This design was run with a modified .lib file in place of the original IHP SG13G2 PDK's. Gate delays, capacitances and power were changed (see the excerpt below), so these are not the results of the original IHP SG13G2. The PDK's .lef, .gds and wire RC files are unchanged.

`src/rtl/axis_mac_pkg.sv`:
```
`default_nettype none
// ============================================================================
// Package  : axis_mac_pkg
// Brief    : Register map, FSM encoding and slice helpers for the MAC downsizer.
// Revision : 1.0
// ============================================================================
package axis_mac_pkg;

  localparam logic [15:0] c_reg_frames = 16'h0000;
  localparam logic [15:0] c_reg_errors = 16'h0004;
  localparam logic [15:0] c_reg_beats  = 16'h0008;
  localparam logic [15:0] c_reg_stalls = 16'h000C;
  localparam logic [15:0] c_reg_widths = 16'h0010;

  // Widest strobe vector the final-slice search handles (IN_W up to 1024).
  localparam int c_max_strb_w = 128;

  typedef enum logic [0:0] {
    ST_EMPTY = 1'b0,
    ST_DRAIN = 1'b1
  } state_e;

  function automatic int idx_width(input int ratio);
    return (ratio > 1) ? $clog2(ratio) : 1;
  endfunction

  // Highest slice holding any valid byte; slice 0 when the strobe is all zero.
  function automatic int final_slice(input logic [c_max_strb_w-1:0] strb,
                                     input int ratio, input int slice_b);
    int r;
    r = 0;
    for (int i = 0; i < c_max_strb_w; i++) begin
      if ((i < ratio * slice_b) && strb[i]) r = i / slice_b;
    end
    return r;
  endfunction

endpackage
`default_nettype wire

```
`src/rtl/mac_stat_cnt.sv`:
```
`default_nettype none
// ============================================================================
// Module   : mac_stat_cnt
// Brief    : Saturating statistics counter with increment enable.
// Revision : 1.0
// ============================================================================
module mac_stat_cnt #(
  parameter int CNT_W = 32
) (
  input  logic             clk,
  input  logic             rst,
  input  logic             inc_i,
  output logic [CNT_W-1:0] cnt_o
);

  logic [CNT_W-1:0] cnt_q;

  always_ff @(posedge clk or posedge rst) begin
    if (rst) begin
      cnt_q <= '0;
    end else if (inc_i && (cnt_q != {CNT_W{1'b1}})) begin
      cnt_q <= cnt_q + 1'b1;
    end
  end

  assign cnt_o = cnt_q;

endmodule
`default_nettype wire

```
`src/rtl/axis_mac_downsizer.sv`:
```
`default_nettype none
// ============================================================================
// Module   : axis_mac_downsizer
// Brief    : AXI-Stream wide-to-narrow converter with end-of-frame trimming
//            and saturating statistics readable over the host read handshake.
// Revision : 1.0
// ============================================================================
module axis_mac_downsizer
  import axis_mac_pkg::*;
#(
  parameter int IN_W  = 256,
  parameter int OUT_W = 64,
  parameter int CNT_W = 32
) (
  input  logic                 clk,
  input  logic                 rst,
  input  logic [IN_W-1:0]      s_axis_tdata,
  input  logic [IN_W/8-1:0]    s_axis_tstrb,
  input  logic                 s_axis_tvalid,
  input  logic                 s_axis_tlast,
  input  logic                 s_axis_tuser,
  output logic                 s_axis_tready,
  output logic [OUT_W-1:0]     m_axis_tdata,
  output logic [OUT_W/8-1:0]   m_axis_tstrb,
  output logic                 m_axis_tvalid,
  output logic                 m_axis_tlast,
  output logic                 m_axis_tuser,
  input  logic                 m_axis_tready,
  input  logic [15:0]          host_addr_reg,
  input  logic                 reg_rd_start,
  output logic                 reg_rd_done_out,
  output logic [31:0]          reg_rdout
);

  localparam int RATIO   = IN_W / OUT_W;
  localparam int c_in_b  = IN_W / 8;
  localparam int c_out_b = OUT_W / 8;
  localparam int c_idx_w = idx_width(RATIO);
  localparam logic [c_idx_w-1:0] c_last_idx = c_idx_w'(RATIO - 1);

  state_e               state_q, state_d;
  logic [c_idx_w-1:0]   idx_q, idx_d;
  logic                 rdy_en_q;
  logic [IN_W-1:0]      hold_data_q;
  logic [c_in_b-1:0]    hold_strb_q;
  logic                 hold_last_q;
  logic                 hold_user_q;
  logic                 rd_done_q;
  logic [31:0]          rdout_q;

  logic [c_idx_w-1:0]   w_final_idx;
  logic                 w_is_final;
  logic                 w_fin_hs;
  logic                 w_m_hs;
  logic                 w_s_acc;
  logic [31:0]          w_rd_data;
  logic [3:0]           w_cnt_inc;
  logic [CNT_W-1:0]     w_cnt [4];

  assign w_final_idx = hold_last_q
                     ? c_idx_w'(final_slice(c_max_strb_w'(hold_strb_q), RATIO, c_out_b))
                     : c_last_idx;
  assign w_is_final  = (idx_q == w_final_idx);
  assign w_fin_hs    = (state_q == ST_DRAIN) && m_axis_tready && w_is_final;
  assign w_m_hs      = m_axis_tvalid && m_axis_tready;
  assign w_s_acc     = s_axis_tvalid && s_axis_tready;

  always_ff @(posedge clk or posedge rst) begin
    if (rst) begin
      state_q <= ST_EMPTY;
    end else begin
      state_q <= state_d;
    end
  end

  always_comb begin
    state_d = state_q;
    idx_d   = idx_q;
    case (state_q)
      ST_EMPTY: if (w_s_acc) state_d = ST_DRAIN;
      ST_DRAIN: if (w_fin_hs && !w_s_acc) state_d = ST_EMPTY;
      default:  state_d = ST_EMPTY;
    endcase
    if (w_s_acc) begin
      idx_d = '0;
    end else if (w_m_hs && !w_is_final) begin
      idx_d = idx_q + 1'b1;
    end
  end

  // Refilling on the final-slice handshake keeps full-rate streams bubble-free.
  always_comb begin
    m_axis_tvalid = 1'b0;
    s_axis_tready = 1'b0;
    m_axis_tlast  = 1'b0;
    m_axis_tuser  = 1'b0;
    case (state_q)
      ST_EMPTY: s_axis_tready = rdy_en_q;
      ST_DRAIN: begin
        m_axis_tvalid = 1'b1;
        s_axis_tready = rdy_en_q && w_fin_hs;
        m_axis_tlast  = hold_last_q && w_is_final;
        m_axis_tuser  = hold_user_q && hold_last_q && w_is_final;
      end
      default: ;
    endcase
  end

  assign m_axis_tdata = hold_data_q[idx_q*OUT_W +: OUT_W];
  assign m_axis_tstrb = hold_strb_q[idx_q*c_out_b +: c_out_b];

  always_ff @(posedge clk or posedge rst) begin
    if (rst) begin
      rdy_en_q    <= 1'b0;
      idx_q       <= '0;
      hold_data_q <= '0;
      hold_strb_q <= '0;
      hold_last_q <= 1'b0;
      hold_user_q <= 1'b0;
    end else begin
      rdy_en_q <= 1'b1;
      idx_q    <= idx_d;
      if (w_s_acc) begin
        hold_data_q <= s_axis_tdata;
        hold_strb_q <= s_axis_tstrb;
        hold_last_q <= s_axis_tlast;
        hold_user_q <= s_axis_tuser && s_axis_tlast;
      end
    end
  end

  assign w_cnt_inc[0] = w_m_hs && m_axis_tlast;
  assign w_cnt_inc[1] = w_m_hs && m_axis_tlast && m_axis_tuser;
  assign w_cnt_inc[2] = w_m_hs;
  assign w_cnt_inc[3] = m_axis_tvalid && !m_axis_tready;

  for (genvar g = 0; g < 4; g++) begin : g_cnt
    mac_stat_cnt #(
      .CNT_W (CNT_W)
    ) u_cnt (
      .clk   (clk),
      .rst   (rst),
      .inc_i (w_cnt_inc[g]),
      .cnt_o (w_cnt[g])
    );
  end

  always_comb begin
    w_rd_data = '0;
    case (host_addr_reg)
      c_reg_frames: w_rd_data = 32'(w_cnt[0]);
      c_reg_errors: w_rd_data = 32'(w_cnt[1]);
      c_reg_beats:  w_rd_data = 32'(w_cnt[2]);
      c_reg_stalls: w_rd_data = 32'(w_cnt[3]);
      c_reg_widths: w_rd_data = {16'(IN_W), 16'(OUT_W)};
      default:      w_rd_data = '0;
    endcase
  end

  always_ff @(posedge clk or posedge rst) begin
    if (rst) begin
      rd_done_q <= 1'b0;
      rdout_q   <= '0;
    end else begin
      rd_done_q <= reg_rd_start;
      if (reg_rd_start) rdout_q <= w_rd_data;
    end
  end

  assign reg_rd_done_out = rd_done_q;
  assign reg_rdout       = rdout_q;

endmodule
`default_nettype wire
```
`config.mk`:
```
export PLATFORM = ihp-sg13g2
export DESIGN_NAME = axis_mac_downsizer
export DESIGN_NICKNAME = d
export VERILOG_FILES = /design/src/rtl/axis_mac_pkg.sv /design/src/rtl/mac_stat_cnt.sv /design/src/rtl/axis_mac_downsizer.sv
export SDC_FILE = /design/constraint.sdc
export NUM_CORES = 1
export LEC_CHECK = 0
export BUFFER_PORTS_ARGS = -buffer_cell sg13g2_buf_2
export CAP_MARGIN = 20
export CORE_MARGIN = 20
export CORE_UTILIZATION = 50
export DETAILED_ROUTE_END_ITERATION = 6
export GPL_ROUTABILITY_DRIVEN = 0
export LIB_FILES = /design/modified/sg13g2_stdcell_typ_1p20V_25C.lib
export PLACE_DENSITY = 0.73
export SLEW_MARGIN = 40
export SYNTH_ARGS = -nofsm -noshare
export SYNTH_HDL_FRONTEND = slang
export SYNTH_SLANG_ARGS = --single-unit
export TNS_END_PERCENT = 20
```
`constraint.sdc`:
```
create_clock -name clk -period 4 [get_ports clk]
set_input_delay 0.6 -clock clk [delete_from_list [all_inputs] [get_ports clk]]
set_output_delay 0.6 -clock clk [all_outputs]
set_load 0.05 [all_outputs]
```
`ihp-sg13g2_excerpts/config.mk`:
```
# From ihp-sg13g2/config.mk (excerpt)
# A value set with ?= is a default, which the design's own settings replace.
export DONT_USE_CELLS += \
sg13g2_lgcp_1 \
sg13g2_sighold \
sg13g2_slgcp_1 \
sg13g2_dfrbp_2
export IO_PLACER_V ?= Metal2
export IO_PLACER_H ?= Metal3
export MIN_ROUTING_LAYER    ?= Metal2
export MAX_ROUTING_LAYER    ?= Metal5
```
`ihp-sg13g2_excerpts/tech.lef`:
```
# From ihp-sg13g2/lef/sg13g2_tech.lef (excerpt)
LAYER Metal1
  TYPE ROUTING ;
  DIRECTION HORIZONTAL ;
  PITCH 0.42 ;
  WIDTH 0.16 ;
END Metal1
LAYER Metal2
  TYPE ROUTING ;
  DIRECTION VERTICAL ;
  PITCH 0.48 ;
  WIDTH 0.20 ;
END Metal2
LAYER Metal3
  TYPE ROUTING ;
  DIRECTION HORIZONTAL ;
  PITCH 0.42 ;
  WIDTH 0.20 ;
END Metal3
LAYER Metal4
  TYPE ROUTING ;
  DIRECTION VERTICAL ;
  PITCH 0.48 ;
  WIDTH 0.20 ;
END Metal4
LAYER Metal5
  TYPE ROUTING ;
  DIRECTION HORIZONTAL ;
  PITCH 0.42 ;
  WIDTH 0.20 ;
END Metal5
# From ihp-sg13g2/lef/sg13g2_stdcell.lef (excerpt)
SITE CoreSite
  CLASS CORE ;
  SIZE 0.48 BY 3.78 ;
END CoreSite
```
`ihp-sg13g2_excerpts/setRC.tcl`:
```
# From ihp-sg13g2/setRC.tcl (excerpt)
# Resistance in kohm and capacitance in pF, per um of wire. Final timing uses extracted values instead.
set_layer_rc -layer Metal2 -resistance 2.53519E-03 -capacitance 1.69121E-04
set_layer_rc -layer Metal3 -resistance 1.54329E-03 -capacitance 1.82832E-04
set_layer_rc -layer Metal4 -resistance 6.31424E-04 -capacitance 1.66454E-04
set_layer_rc -layer Metal5 -resistance 6.84051E-04 -capacitance 8.57431E-05
set_wire_rc -signal -resistance 2.07259E-03 -capacitance 1.73072E-04
set_wire_rc -clock -resistance 2.48603E-03 -capacitance 1.44812E-04
```
`ihp-sg13g2_excerpts/modified/cells.lib`:
```
/* modified .lib (not the original values) */
/* An excerpt, not the whole library; the values are the modified ones that the flow read. Cells:
   for some kinds of gate, the type with the most total area after synthesis of run 1. Some cells of
   the worst setup path after layout of run 1 are included. Some of that path's arcs have their
   delay table, with only the index points near the path's slews and loads. Of an arc's conditions,
   only those that set its delay on the path are kept. Further tables are examples, with their first
   few index points only. Everything else is left out. */
/* /design/modified/sg13g2_stdcell_typ_1p20V_25C.lib (modified) */
library (sg13g2_stdcell_typ_1p20V_25C) {
  delay_model : table_lookup;
  capacitive_load_unit (1,pf);
  leakage_power_unit : "1pW";
  time_unit : "1ns";
  voltage_unit : "1V";
  nom_voltage : 1.2;
  power_lut_template (POWER_7x7ds1) {
    variable_1 : input_transition_time;
    variable_2 : total_output_net_capacitance;
  }
  lu_table_template (TIMING_DELAY_7x7ds1) {
    variable_1 : input_net_transition;
    variable_2 : total_output_net_capacitance;
  }
  power_lut_template (passive_POWER_7x1ds1) {
    variable_1 : input_transition_time;
  }
  cell (sg13g2_a221oi_1) {
    area : 14.5152;
    cell_leakage_power : 198.899;
    pin (Y) {
      direction : "output";
      function : "!((A1*A2)+(B1*B2)+C1)";
      timing () {
        related_pin : "A1";
        timing_sense : negative_unate;
        timing_type : combinational;
        cell_rise (TIMING_DELAY_7x7ds1) {
          index_1 ("0.0186, 0.0966, 0.174");
          index_2 ("0.001, 0.0234, 0.039");
          values ( \
            "0.0608703, 0.175189, 0.253605", \
            "0.0770281, 0.192546, 0.271156", \
            "0.0882423, 0.205629, 0.284407" \
          );
        }
      }
    }
    pin (A1) {
      direction : "input";
      capacitance : 0.00201725;
    }
    pin (A2) {
      direction : "input";
      capacitance : 0.00204168;
    }
    pin (B1) {
      direction : "input";
      capacitance : 0.00198868;
    }
    pin (B2) {
      direction : "input";
      capacitance : 0.002054;
    }
    pin (C1) {
      direction : "input";
      capacitance : 0.00194201;
    }
  }
  cell (sg13g2_and4_1) {
    area : 14.5152;
    cell_leakage_power : 100.26;
    pin (X) {
      direction : "output";
      function : "(A*B*C*D)";
      timing () {
        related_pin : "A";
        timing_sense : positive_unate;
        timing_type : combinational;
        cell_rise (TIMING_DELAY_7x7ds1) {
          index_1 ("0.0186, 0.0966");
          index_2 ("0.001, 0.0234");
          values ( \
            "0.100129, 0.173052", \
            "0.126597, 0.200123" \
          );
        }
      }
    }
    pin (A) {
      direction : "input";
      capacitance : 0.00161144;
    }
    pin (B) {
      direction : "input";
      capacitance : 0.00169714;
    }
    pin (C) {
      direction : "input";
      capacitance : 0.00169401;
    }
    pin (D) {
      direction : "input";
      capacitance : 0.00169942;
    }
  }
  cell (sg13g2_buf_16) {
    area : 45.36;
    cell_leakage_power : 1191.44;
    pin (X) {
      direction : "output";
      function : "A";
    }
    pin (A) {
      direction : "input";
      capacitance : 0.0175614;
    }
  }
  cell (sg13g2_buf_2) {
    area : 9.072;
    pin (X) {
      direction : "output";
      function : "A";
      timing () {
        related_pin : "A";
        timing_sense : positive_unate;
        timing_type : combinational;
        cell_rise (TIMING_DELAY_7x7ds1) {
          index_1 ("0.0186, 0.0966, 0.174");
          index_2 ("0.001, 0.0468, 0.078, 0.1296");
          values ( \
            "0.035323, 0.0795073, 0.107079, 0.152408", \
            "0.0589103, 0.103775, 0.131317, 0.176615", \
            "0.0741718, 0.11997, 0.147554, 0.192908" \
          );
        }
        cell_fall (TIMING_DELAY_7x7ds1) {
          index_1 ("0.0186, 0.0966");
          index_2 ("0.0468, 0.078, 0.1296");
          values ( \
            "0.0772178, 0.0993548, 0.135567", \
            "0.100894, 0.123084, 0.159274" \
          );
        }
      }
    }
    pin (A) {
      direction : "input";
      capacitance : 0.00269784;
    }
  }
  cell (sg13g2_dfrbpq_1) {
    area : 48.9888;
    cell_leakage_power : 602.409;
    pin (Q) {
      direction : "output";
      function : "IQ";
      timing () {
        related_pin : "CLK";
        timing_sense : non_unate;
        timing_type : rising_edge;
        cell_rise (TIMING_DELAY_7x7ds1) {
          index_1 ("0.0186, 0.0966");
          index_2 ("0.0234, 0.039");
          values ( \
            "0.117425, 0.140382", \
            "0.137642, 0.160661" \
          );
        }
      }
    }
    pin (CLK) {
      direction : "input";
      capacitance : 0.00238192;
      internal_power () {
        rise_power (passive_POWER_7x1ds1) {
          index_1 ("0.0186, 0.0966");
          values ( \
            "0.0143608, 0.0138587" \
          );
        }
      }
    }
    pin (D) {
      direction : "input";
      capacitance : 0.00122087;
    }
    pin (RESET_B) {
      direction : "input";
      capacitance : 0.00437453;
    }
    ff (IQ,IQN) {
      clear : "RESET_B'";
      clocked_on : "CLK";
      next_state : "D";
    }
  }
  cell (sg13g2_inv_1) {
    area : 5.4432;
    cell_leakage_power : 60.4831;
    pin (Y) {
      direction : "output";
      function : "!(A)";
      timing () {
        related_pin : "A";
        timing_sense : negative_unate;
        timing_type : combinational;
        cell_rise (TIMING_DELAY_7x7ds1) {
          index_1 ("0.0186, 0.0966");
          index_2 ("0.001, 0.0234, 0.039");
          values ( \
            "0.0108993, 0.0449954, 0.0679126", \
            "0.0211117, 0.0675109, 0.0913413" \
          );
        }
      }
    }
    pin (A) {
      direction : "input";
      capacitance : 0.00255203;
    }
  }
  cell (sg13g2_mux2_1) {
    area : 18.144;
    cell_leakage_power : 167.511;
    pin (X) {
      direction : "output";
      function : "(!S*A0)+(S*A1)";
      internal_power () {
        related_pin : "S";
        rise_power (POWER_7x7ds1) {
          index_1 ("0.0186, 0.0966, 0.174");
          index_2 ("0.001, 0.0234");
          values ( \
            "0.00780602, 0.00813334", \
            "0.00772747, 0.00803819", \
            "0.00770064, 0.00795047" \
          );
        }
      }
    }
    pin (A0) {
      direction : "input";
      capacitance : 0.00230786;
    }
    pin (A1) {
      direction : "input";
      capacitance : 0.00239423;
    }
    pin (S) {
      direction : "input";
      capacitance : 0.00419176;
    }
  }
  cell (sg13g2_mux4_1) {
    area : 38.1024;
    pin (X) {
      direction : "output";
      function : "(A0*(!S0*!S1))+(A1*(S0*!S1))+(A2*(!S0*S1))+(A3*(S0*S1))";
      timing () {
        related_pin : "S0";
        timing_sense : negative_unate;
        timing_type : combinational;
        when : "(A2 * !A3 * S1)";
        cell_fall (TIMING_DELAY_7x7ds1) {
          index_1 ("0.174, 0.3294, 0.6408");
          index_2 ("0.001, 0.0234");
          values ( \
            "0.163602, 0.214452", \
            "0.187014, 0.237744", \
            "0.221992, 0.272891" \
          );
        }
      }
    }
    pin (A0) {
      direction : "input";
      capacitance : 0.00230939;
    }
    pin (A1) {
      direction : "input";
      capacitance : 0.00229058;
    }
    pin (A2) {
      direction : "input";
      capacitance : 0.00230827;
    }
    pin (A3) {
      direction : "input";
      capacitance : 0.00235953;
    }
    pin (S0) {
      direction : "input";
      capacitance : 0.00684649;
    }
    pin (S1) {
      direction : "input";
      capacitance : 0.00416498;
    }
  }
  cell (sg13g2_nand4_1) {
    area : 10.8864;
    cell_leakage_power : 70.5103;
    pin (Y) {
      direction : "output";
      function : "!(A*B*C*D)";
      timing () {
        related_pin : "A";
        timing_sense : negative_unate;
        timing_type : combinational;
        cell_rise (TIMING_DELAY_7x7ds1) {
          index_1 ("0.0186, 0.0966, 0.174");
          index_2 ("0.001, 0.0234");
          values ( \
            "0.0256191, 0.0853073", \
            "0.0493738, 0.125958", \
            "0.0611673, 0.158375" \
          );
        }
      }
    }
    pin (A) {
      direction : "input";
      capacitance : 0.00272748;
    }
    pin (B) {
      direction : "input";
      capacitance : 0.00285982;
    }
    pin (C) {
      direction : "input";
      capacitance : 0.00287762;
    }
    pin (D) {
      direction : "input";
      capacitance : 0.00284937;
    }
  }
  cell (sg13g2_nor2_1) {
    area : 7.2576;
    cell_leakage_power : 90.3866;
    pin (Y) {
      direction : "output";
      function : "!(A+B)";
      timing () {
        related_pin : "A";
        timing_sense : negative_unate;
        timing_type : combinational;
        cell_rise (TIMING_DELAY_7x7ds1) {
          index_1 ("0.0186, 0.0966, 0.174");
          index_2 ("0.001, 0.0234, 0.039");
          values ( \
            "0.0314609, 0.129688, 0.197022", \
            "0.049208, 0.15303, 0.220591", \
            "0.058851, 0.173397, 0.241819" \
          );
        }
      }
    }
    pin (A) {
      direction : "input";
      capacitance : 0.00258458;
    }
    pin (B) {
      direction : "input";
      capacitance : 0.0024812;
    }
  }
  cell (sg13g2_o21ai_1) {
    area : 9.072;
    cell_leakage_power : 155.767;
    pin (Y) {
      direction : "output";
      function : "!((A1+A2)*B1)";
      timing () {
        related_pin : "A1";
        timing_sense : negative_unate;
        timing_type : combinational;
        cell_rise (TIMING_DELAY_7x7ds1) {
          index_1 ("0.0186, 0.0966, 0.174");
          index_2 ("0.001, 0.0234, 0.039");
          values ( \
            "0.0501311, 0.16772, 0.248238", \
            "0.0715112, 0.192024, 0.272754", \
            "0.085413, 0.212824, 0.293849" \
          );
        }
      }
    }
    pin (A1) {
      direction : "input";
      capacitance : 0.00320297;
    }
    pin (A2) {
      direction : "input";
      capacitance : 0.00317357;
    }
    pin (B1) {
      direction : "input";
      capacitance : 0.00304915;
    }
  }
  cell (sg13g2_or4_1) {
    area : 14.5152;
    cell_leakage_power : 74.4654;
    pin (X) {
      direction : "output";
      function : "(A+B+C+D)";
      timing () {
        related_pin : "A";
        timing_sense : positive_unate;
        timing_type : combinational;
        cell_rise (TIMING_DELAY_7x7ds1) {
          index_1 ("0.0186, 0.0966");
          index_2 ("0.001, 0.0234");
          values ( \
            "0.0506625, 0.102893", \
            "0.0829725, 0.135089" \
          );
        }
      }
    }
    pin (A) {
      direction : "input";
      capacitance : 0.00217379;
    }
    pin (B) {
      direction : "input";
      capacitance : 0.00209761;
    }
    pin (C) {
      direction : "input";
      capacitance : 0.00207009;
    }
    pin (D) {
      direction : "input";
      capacitance : 0.00200112;
    }
  }
  cell (sg13g2_tiehi) {
    area : 7.2576;
    cell_leakage_power : 38.9043;
    pin (L_HI) {
      direction : "output";
      function : "1";
    }
  }
  cell (sg13g2_xnor2_1) {
    area : 14.5152;
    cell_leakage_power : 122.703;
    pin (Y) {
      direction : "output";
      function : "!(A^B)";
      timing () {
        related_pin : "A";
        timing_sense : non_unate;
        timing_type : combinational;
        cell_rise (TIMING_DELAY_7x7ds1) {
          index_1 ("0.0186, 0.0966, 0.174");
          index_2 ("0.001, 0.0234");
          values ( \
            "0.0407971, 0.139811", \
            "0.0614534, 0.163937", \
            "0.0742854, 0.184775" \
          );
        }
      }
      internal_power () {
        related_pin : "B";
        rise_power (POWER_7x7ds1) {
          index_1 ("0.0186, 0.0966, 0.174");
          index_2 ("0.001, 0.0234, 0.039");
          values ( \
            "0.0081933, 0.00815925, 0.00797336", \
            "0.00784599, 0.00800837, 0.00796891", \
            "0.00785174, 0.00802273, 0.00796609" \
          );
        }
      }
    }
    pin (A) {
      direction : "input";
      capacitance : 0.00528448;
    }
    pin (B) {
      direction : "input";
      capacitance : 0.00478301;
    }
  }
}
```
The following results are with the modified .lib, not the original.
# ---- Cells and area after synthesis of run 1, for the excerpt's cell types
# cell count total_area_um2
set synth_cells_by_type {}
lappend synth_cells_by_type {dfrbpq_1 455 22289.9}
lappend synth_cells_by_type {mux2_1 302 5479.5}
lappend synth_cells_by_type {mux4_1 72 2743.4}
lappend synth_cells_by_type {xnor2_1 91 1320.9}
lappend synth_cells_by_type {buf_16 28 1270.1}
lappend synth_cells_by_type {nand4_1 80 870.9}
lappend synth_cells_by_type {a221oi_1 37 537.1}
lappend synth_cells_by_type {nor2_1 54 391.9}
lappend synth_cells_by_type {o21ai_1 40 362.9}
lappend synth_cells_by_type {inv_1 53 288.5}
lappend synth_cells_by_type {buf_2 31 281.2}
lappend synth_cells_by_type {and4_1 18 261.3}
lappend synth_cells_by_type {or4_1 3 43.5}
lappend synth_cells_by_type {tiehi 1 7.3}
lappend synth_cells_by_type {{other types (25)} 422 4047.8}
lappend synth_cells_by_type {{all cells} 1687 40196.1}

# ---- Cell delays on the worst setup path of the routed design of run 1
# Loads are pin plus wire capacitance. Wire resistance can move a delay away from a plain table lookup.
dict set report layout_path_start {
  path_type {reg-to-output}
  launch_clock_arrival_ns 0.1831
}
# cell pins edges input_wire_delay_ns input_transition_ns fanout load_pF arc_delay_ns t_out_ns
set layout_arcs {}
lappend layout_arcs {dfrbpq_1 CLK->Q rise->rise 0.0000 0.0142 8 0.0254 0.1190 0.3022}
lappend layout_arcs {buf_2 A->X rise->rise 0.0004 0.0578 8 0.0553 0.0986 0.4011}
lappend layout_arcs {buf_1 A->X rise->rise 0.0002 0.0749 8 0.0696 0.1676 0.5689}
lappend layout_arcs {buf_1 A->X rise->rise 0.0030 0.1811 6 0.0543 0.1621 0.7341}
lappend layout_arcs {buf_1 A->X rise->rise 0.0012 0.1423 5 0.0457 0.1408 0.8761}
lappend layout_arcs {buf_1 A->X rise->rise 0.0008 0.1205 7 0.0835 0.2027 1.0796}
lappend layout_arcs {buf_1 A->X rise->rise 0.0017 0.2160 8 0.0912 0.2306 1.3119}
lappend layout_arcs {mux4_1 S0->X rise->fall 0.0018 0.2358 1 0.0132 0.2004 1.5141}
lappend layout_arcs {buf_2 A->X fall->fall 0.0002 0.0453 1 0.0540 0.0899 1.6042}
dict set report layout_capture {
  arrival_time_ns 1.6051
  t_required_ns 3.4000
  setup_slack_ns 1.7949
}

The following results are with the modified .lib, not the original.
==> summary.md, run 1 <==
| Metric | Value |
|---|---|
| Syn avg cell area | `23.8 um^2` |
| Initial DRC count | `807` |
| Hold slack final | `149 ps` |
| Fin crit period | `2210 ps` |
| Num ports | `420` |
| Non-filler cells, final | `2182` |
| Critical Path Source | `idx_q[0]` |
| Worst setup EP type | `primary output` |
| Slew HR | `84.3%` |
| CP most frequent cell | `buf_1` |
| Initial Util | `50.7%` |
| Final hold vios | `0` |
| Die Area | `105000 um^2` |
| Synthesized flop and latch total | `455` |
| Status | `complete, but fails checks` |
| TritonCTS buffer count | `74` |
| Die height | `324 um` |
| Failing checks | `max-fanout violations` |
| Initial antenna violation count | `0` |
| Busiest grt layer | `Metal2` |
| Min-Delay Path Class | `reg -> reg` |
| GRT Metal3 Usage | `18.0%` |
| Layout area overhead | `15.2%` |
| Vias | `14600` |
| Routed wire length | `83300 um` |
| Maximum vdd drop | `5850 uV` |
| Final setup fails | `0` |
| Drt wl/cell | `38.2 um` |
| RSZ-0062 raised after global routing | `false` |
| Crit-path cells | `buf_2, buf_1, buf_1, buf_1, buf_1, buf_1, mux4_1, buf_2` |
| Pwr dens | `456 nW/um^2` |
| Synthesized area | `40200 um^2` |
| Required @ worst endpoint | `3400 ps` |
| Post-CTS Hold Fix Bufs | `0` |
| Final Max Slew Viols | `0` |
| Vias per Instance | `6.71` |
| DRC | `0` |
| Final net count | `2487` |
| Vias in the first global route | `16000` |
| Syn Nets | `1998` |
| Root Buffer | `buf_16` |
| Number of fill cells | `3749` |
| Max-fanout violation count | `1` |
| First-pass GRT wire length | `123000 um` |
| Largest net degree at the start of global routing | `17` |
| TritonCTS sink count | `455` |
| GR Util Metal4 | `0.0573%` |
| Resized cells post-CTS | `0` |
| Well Taps | `0` |
| Post-DP HPWL | `67100 um` |
| Core outline area | `79200 um^2` |
| Number of diodes | `0` |
| ANT nets after route | `0` |
| Grt Metal2 use | `23.6%` |
| Layout Skew | `7.44 ps` |
| Final Cycle Share | `55.1%` |
| H-tree Lvls | `4` |
| Routed length on Metal2 | `41500 um` |
| Worst path slowest cell | `buf_1` |
| Leakage Power | `1810 nW` |
| Detailed-router iteration count before antenna repair | `4` |
| Worst-Margin Slew | `395 ps` |
| Maximum fanout along the worst path | `8` |
| Placed cells | `2100` |
| Synth Warn # | `1` |
| Setup Buffers After CTS | `0` |
| Gate Count Post-Synth | `1687` |
| Netlist cell types | `39` |
| Max-cap violations | `0` |
| IO buf count | `419` |
| WL Metal3 | `40400 um` |
| Worst r2r src | `hold_strb_q[16]` |
| FMAX | `0.453 GHz` |
| Beginning of the worst hold path | `g_cnt[3].u_cnt.cnt_o[31]` |
| Die width | `324 um` |
| Sequential fraction of the synthesis area | `55.5%` |
| TritonCTS clock tree | `done` |
| CP Launch Type | `register` |
| GRT Total Usage | `10.3%` |
| Worst EP arrival | `1610 ps` |
| Slowest Stage Delay on Critical Path | `230 ps` |
| Worst-Skew Late Latency | `190 ps` |
| Setup TNS | `0 ps` |
| Bufs on Longest Clock Path | `3` |
| Metal4 wire len | `1370 um` |
| Crit Path Category | `reg -> out` |
| Site row count | `74` |
| Clock Pin Slew Worst Setup and Hold Paths | `10 ps` |
| Top FF cell, synth | `dfrbpq_1` |
| Fraction of layout cells with a size suffix above 1 | `23.9%` |
| Grt ovf | `0` |
final timing paths:
check,to,slack [ps],depth (start not counted)
max,m_axis_tdata[24],1790,8
max reg2reg,hold_data_q[152],2280,13
min in group asynchronous,hold_last_q,600,2
min reg2reg,g_cnt[3].u_cnt.cnt_o[31],150,1
min,g_cnt[3].u_cnt.cnt_o[31],150,1
max in group asynchronous,reg_rdout[4],2510,9
power breakdown:
| group | switching, W | internal [W] |
|---|---|---|
| sequential | 0.000618 | 0.0108 |
| clock | 0.00134 | 0.00386 |
| combinational | 0.00237 | 0.00211 |
| total | 0.00433 | 0.0168 |
layout by cell type, fill, tap and decap left out, types with 22 or more instances in the layout:
master,n
a21oi_1,44
a221oi_1,37
and2_1,24
buf_1,190
buf_16,81
buf_2,420
dfrbpq_1,455
inv_1,54
mux2_1,302
mux4_1,72
nand2_1,56
nand3_1,53
nand4_1,80
nor2_1,54
nor3_1,22
o21ai_1,40
xnor2_1,91
cell type report:
| cell class | instances | area (um^2) | area share, % |
|---|---|---|---|
| repair buffers | 610 | 5190 | 11.2 |
| multi-input cells | 981 | 14900 | 32.1 |
| flip-flops and latches | 455 | 22300 | 48.1 |
| clock inverters | 1 | 5.44 | 0.0118 |
| clock buffers | 81 | 3670 | 7.93 |
| tie cells | 1 | 7.26 | 0.0157 |
| inverters | 53 | 288 | 0.623 |
cell usage after synthesis (3+ instances only):
| library cell | instances | share of area (%) |
|---|---|---|
| inv_1 | 53 | 0.72 |
| mux4_1 | 72 | 6.8 |
| buf_16 | 28 | 3.2 |
| a21oi_1 | 44 | 0.99 |
| buf_8 | 6 | 0.35 |
| a21o_1 | 3 | 0.095 |
| mux2_1 | 302 | 14 |
| nand3_1 | 53 | 1.2 |
| xor2_1 | 17 | 0.61 |
| buf_4 | 14 | 0.51 |
| nor4_2 | 10 | 0.54 |
| and4_1 | 18 | 0.65 |
| and3_1 | 15 | 0.47 |
| nor3_2 | 4 | 0.16 |
| nand2_1 | 56 | 1.0 |
| a22oi_1 | 3 | 0.081 |
| buf_2 | 31 | 0.70 |
| or4_1 | 3 | 0.11 |
| buf_1 | 118 | 2.1 |
| nor3_1 | 22 | 0.50 |
| nand2b_1 | 9 | 0.20 |
| nand4_1 | 80 | 2.2 |
| a221oi_1 | 37 | 1.3 |
| nor2_1 | 54 | 0.97 |
| and2_1 | 24 | 0.54 |
| or3_1 | 3 | 0.095 |
| o21ai_1 | 40 | 0.90 |
| xnor2_1 | 91 | 3.3 |
| nor4_1 | 10 | 0.27 |
| dfrbpq_1 | 455 | 55 |
cell families after synthesis:
logic type	synth area share, %
flops	55.5
mux	20.5
simple gates	9.16
buf+inv	7.57
compound gates	3.44
xor+xnor	3.90
other cells	0.0181
state kept, by name, summed over array words and instances, names as in the netlist:
name	cells
hold_strb_q	32
reg_rdout	32
idx_q	2
rdy_en_q	1
g_cnt.u_cnt.cnt_o	128
hold_user_q	1
hold_data_q	256
reg_rd_done_out	1
state_q	1
hold_last_q	1
worst max-delay path, delay by kind of cell, from the launching register on:
family | cells | cell delay, ps
flip-flops | 1 | 120
buffers and inverters | 7 | 1090
multiplexers | 1 | 200
per-stage QoR:
step	total power (W)	setup slack (ps)	utilization (%)	instance area, um^2
4_1_cts	0.0212	1740	58.5	46300
5_1_grt	0.0217	1660	58.5	46300
2_1_floorplan	0.0148	55.4	-	40200
6_report	0.0211	1790	58.5	46300
3_5_place_dp	0.0159	2000	53.8	42600
3_3_place_gp	0.0159	2050	53.8	42600
per-layer routing:
layer | vias up | share of wire (%)
Metal1 | 7449 | -
Metal2 | 6942 | 50
Metal3 | 248 | 49
Metal4 | 2 | 1.6
Metal5 | - | 0.0036
(Power assumes the default switching activity.)
==> run 2: changes to the inputs <==
--- a/config.mk
+++ b/config.mk
@@ -12,7 +12,7 @@
 export DETAILED_ROUTE_END_ITERATION = 6
 export GPL_ROUTABILITY_DRIVEN = 0
 export LIB_FILES = /design/modified/sg13g2_stdcell_typ_1p20V_25C.lib
-export PLACE_DENSITY = 0.73
+export PLACE_DENSITY = 0.7
 export SLEW_MARGIN = 40
 export SYNTH_ARGS = -nofsm -noshare
 export SYNTH_HDL_FRONTEND = slang
==> constraint.sdc (replaced) <==
create_clock -name clk -period 2.2 [get_ports clk]
set_input_delay 0.33 -clock clk [delete_from_list [all_inputs] [get_ports clk]]
set_output_delay 0.33 -clock clk [all_outputs]
set_load 0.05 [all_outputs]
The following results are with the modified .lib, not the original.
==> run 2 against run 1 <==
The flow still finishes with violations (max-fanout violations). Clock skew decreased by 3.7 ps. Non-clock buffer count increased by 3. Cell count increased by 0.14%. Flip-flop and latch count unchanged. Utilization increased by 0.053 points. Global-route usage decreased by 0.055 points. Design area about the same. Combinational power increased by 83%. Sequential share of layout area about the same. Setup slack got worse by 1200 ps. Largest cell class unchanged.
==> summary.md, run 2 (synthesis results as in run 1) <==
| Metric | Value |
|---|---|
| Worst-Skew Late Latency | `190 ps (about the same)` |
| Max-cap violations | `0 (unchanged)` |
| Bufs on Longest Clock Path | `3 (unchanged)` |
| Min-Delay Path Class | `reg -> reg (unchanged)` |
| Routed length on Metal2 | `40700 um (was 41500 um)` |
| Maximum vdd drop | `13200 uV (was 5850 uV)` |
| Largest net degree at the start of global routing | `17 (unchanged)` |
| FMAX | `0.637 GHz` |
| Worst EP arrival | `1240 ps (was 1610 ps)` |
| RSZ-0062 raised after global routing | `false (unchanged)` |
| Fraction of layout cells with a size suffix above 1 | `24.3% (was 23.9%)` |
| TritonCTS clock tree | `done (unchanged)` |
| Die height | `324 um (unchanged)` |
| Clock Pin Slew Worst Setup and Hold Paths | `10 ps (about the same)` |
| Final net count | `2490 (was 2487)` |
| Crit Path Category | `reg -> out (unchanged)` |
| Fin crit period | `1570 ps` |
| Worst-Margin Slew | `383 ps (was 395 ps)` |
| Vias in the first global route | `16000 (about the same)` |
| Setup Buffers After CTS | `0 (unchanged)` |
| Required @ worst endpoint | `1870 ps (was 3400 ps)` |
| Most frequent cells in the layout | `455 x dfrbpq_1, 426 x buf_2, 302 x mux2_1 (was 455 x dfrbpq_1, 420 x buf_2, 302 x mux2_1)` |
| Initial Util | `50.7% (unchanged)` |
| WHS Path Cells | `1 (unchanged)` |
| Layout area overhead | `15.3% (was 15.2%)` |
| Leakage Power | `1810 nW (about the same)` |
| Well Taps | `0 (unchanged)` |
| WL Metal3 | `40800 um (was 40400 um)` |
| Length in cells of the worst reg-to-reg path | `10 (was 13)` |
| Detailed-router iteration count before antenna repair | `5 (was 4)` |
| Final setup fails | `0 (unchanged)` |
| Initial antenna violation count | `0 (unchanged)` |
| TritonCTS sink count | `455 (unchanged)` |
| Metal4 wire len | `1840 um (was 1370 um)` |
| First-pass GRT wire length | `122000 um (was 123000 um)` |
| Pwr dens | `828 nW/um^2 (was 456 nW/um^2)` |
| Core outline area | `79200 um^2 (unchanged)` |
| Slew HR | `84.7% (was 84.3%)` |
| Worst setup EP type | `primary output (unchanged)` |
| Initial DRC count | `753 (was 807)` |
| CP Launch Type | `register (unchanged)` |
| Max reg flops | `256 (unchanged)` |
| Final Max Slew Viols | `0 (unchanged)` |
| TritonCTS buffer count | `74 (unchanged)` |
| Root Buffer | `buf_16 (unchanged)` |
| Vias per Instance | `6.72 (was 6.71)` |
| Die Area | `105000 um^2 (unchanged)` |
| Setup TNS | `0 ps (unchanged)` |
| Drt wl/cell | `38.1 um (was 38.2 um)` |
| Final Cycle Share | `71.4%` |
| Resized cells post-CTS | `0 (unchanged)` |
| Status | `complete, but fails checks (unchanged)` |
| Vias | `14700 (was 14600)` |
| Layout Skew | `3.78 ps (was 7.44 ps)` |
| GRT Total Usage | `10.3% (about the same)` |
| Maximum fanout along the worst path | `8 (unchanged)` |
| Failing checks | `max-fanout violations (unchanged)` |
| ANT nets after route | `0 (unchanged)` |
| Routed wire length | `83300 um (about the same)` |
| Most flop-heavy register | `hold_data_q (unchanged)` |
| Die width | `324 um (unchanged)` |
| Number of diodes | `0 (unchanged)` |
| Site row count | `74 (unchanged)` |
| Max-fanout violation count | `1 (unchanged)` |
| H-tree Lvls | `4 (unchanged)` |
| IO buf count | `419 (unchanged)` |
| Final hold vios | `0 (unchanged)` |
| Commonest non-fill, non-tap cell in the layout | `dfrbpq_1 (unchanged)` |
| Post-CTS Hold Fix Bufs | `0 (unchanged)` |
| Num ports | `420 (unchanged)` |
| DRC | `0 (unchanged)` |
| Hold slack final | `147 ps (was 149 ps)` |
| Post-DP HPWL | `67100 um (about the same)` |
| Grt ovf | `0 (unchanged)` |
## run 2: report_power, final
part	internal (W)	switching, W	total (W)
logic	0.00385	0.00434	0.00819
clock network	0.00702	0.00244	0.00946
registers	0.0197	0.00109	0.0208
## run 2: path summary, 6_finish.rpt
check                                    startpoint  slack (ps)                       end
max                                        idx_q[1]         630           m_axis_tdata[7]
min                        g_cnt[3].u_cnt.cnt_o[31]         150  g_cnt[3].u_cnt.cnt_o[31]
max reg2reg                         hold_strb_q[16]         760           hold_data_q[83]
min reg2reg                g_cnt[3].u_cnt.cnt_o[31]         150  g_cnt[3].u_cnt.cnt_o[31]
max in group asynchronous                       rst        1290           hold_data_q[59]
min in group asynchronous                       rst         370          hold_data_q[102]
## run 2: area by class of cell
type / count / area (um^2)
clock buffers: 81 / 3670
multi-input cells: 981 / 14900
tie cells: 1 / 7.26
fillers: 3774 / 32900
flip-flops and latches: 455 / 22300
inverters: 53 / 290
clock inverters: 1 / 5.44
repair buffers: 613 / 5230
## run 2: per-stage QoR
step,total power (W),cells,cell area (um^2),setup slack (ps),utilization [%]
2_1_floorplan,0.0268,1687,40200,129,-
3_3_place_gp,0.0289,2103,42700,769,53.9
3_5_place_dp,0.0290,2103,42700,725,53.9
4_1_cts,0.0385,2185,46400,578,58.5
5_1_grt,0.0394,2185,46400,508,58.5
6_report,0.0384,2185,46400,630,58.5
## run 2: worst max-delay path: stages (launching register included)
cell	delay [ps]
dfrbpq_1	130
buf_1	140
buf_1	170
buf_1	130
buf_1	130
buf_1	150
mux4_1	110
buf_2	90
## run 2: metal layers
metal	track usage (%)	share of wire, %	vias to the layer above
Metal4	0.311	2.2	0
Metal2	23.1	49	6956
Metal3	18.1	49	260
Metal5	0	0	-
Metal1	-	-	7465
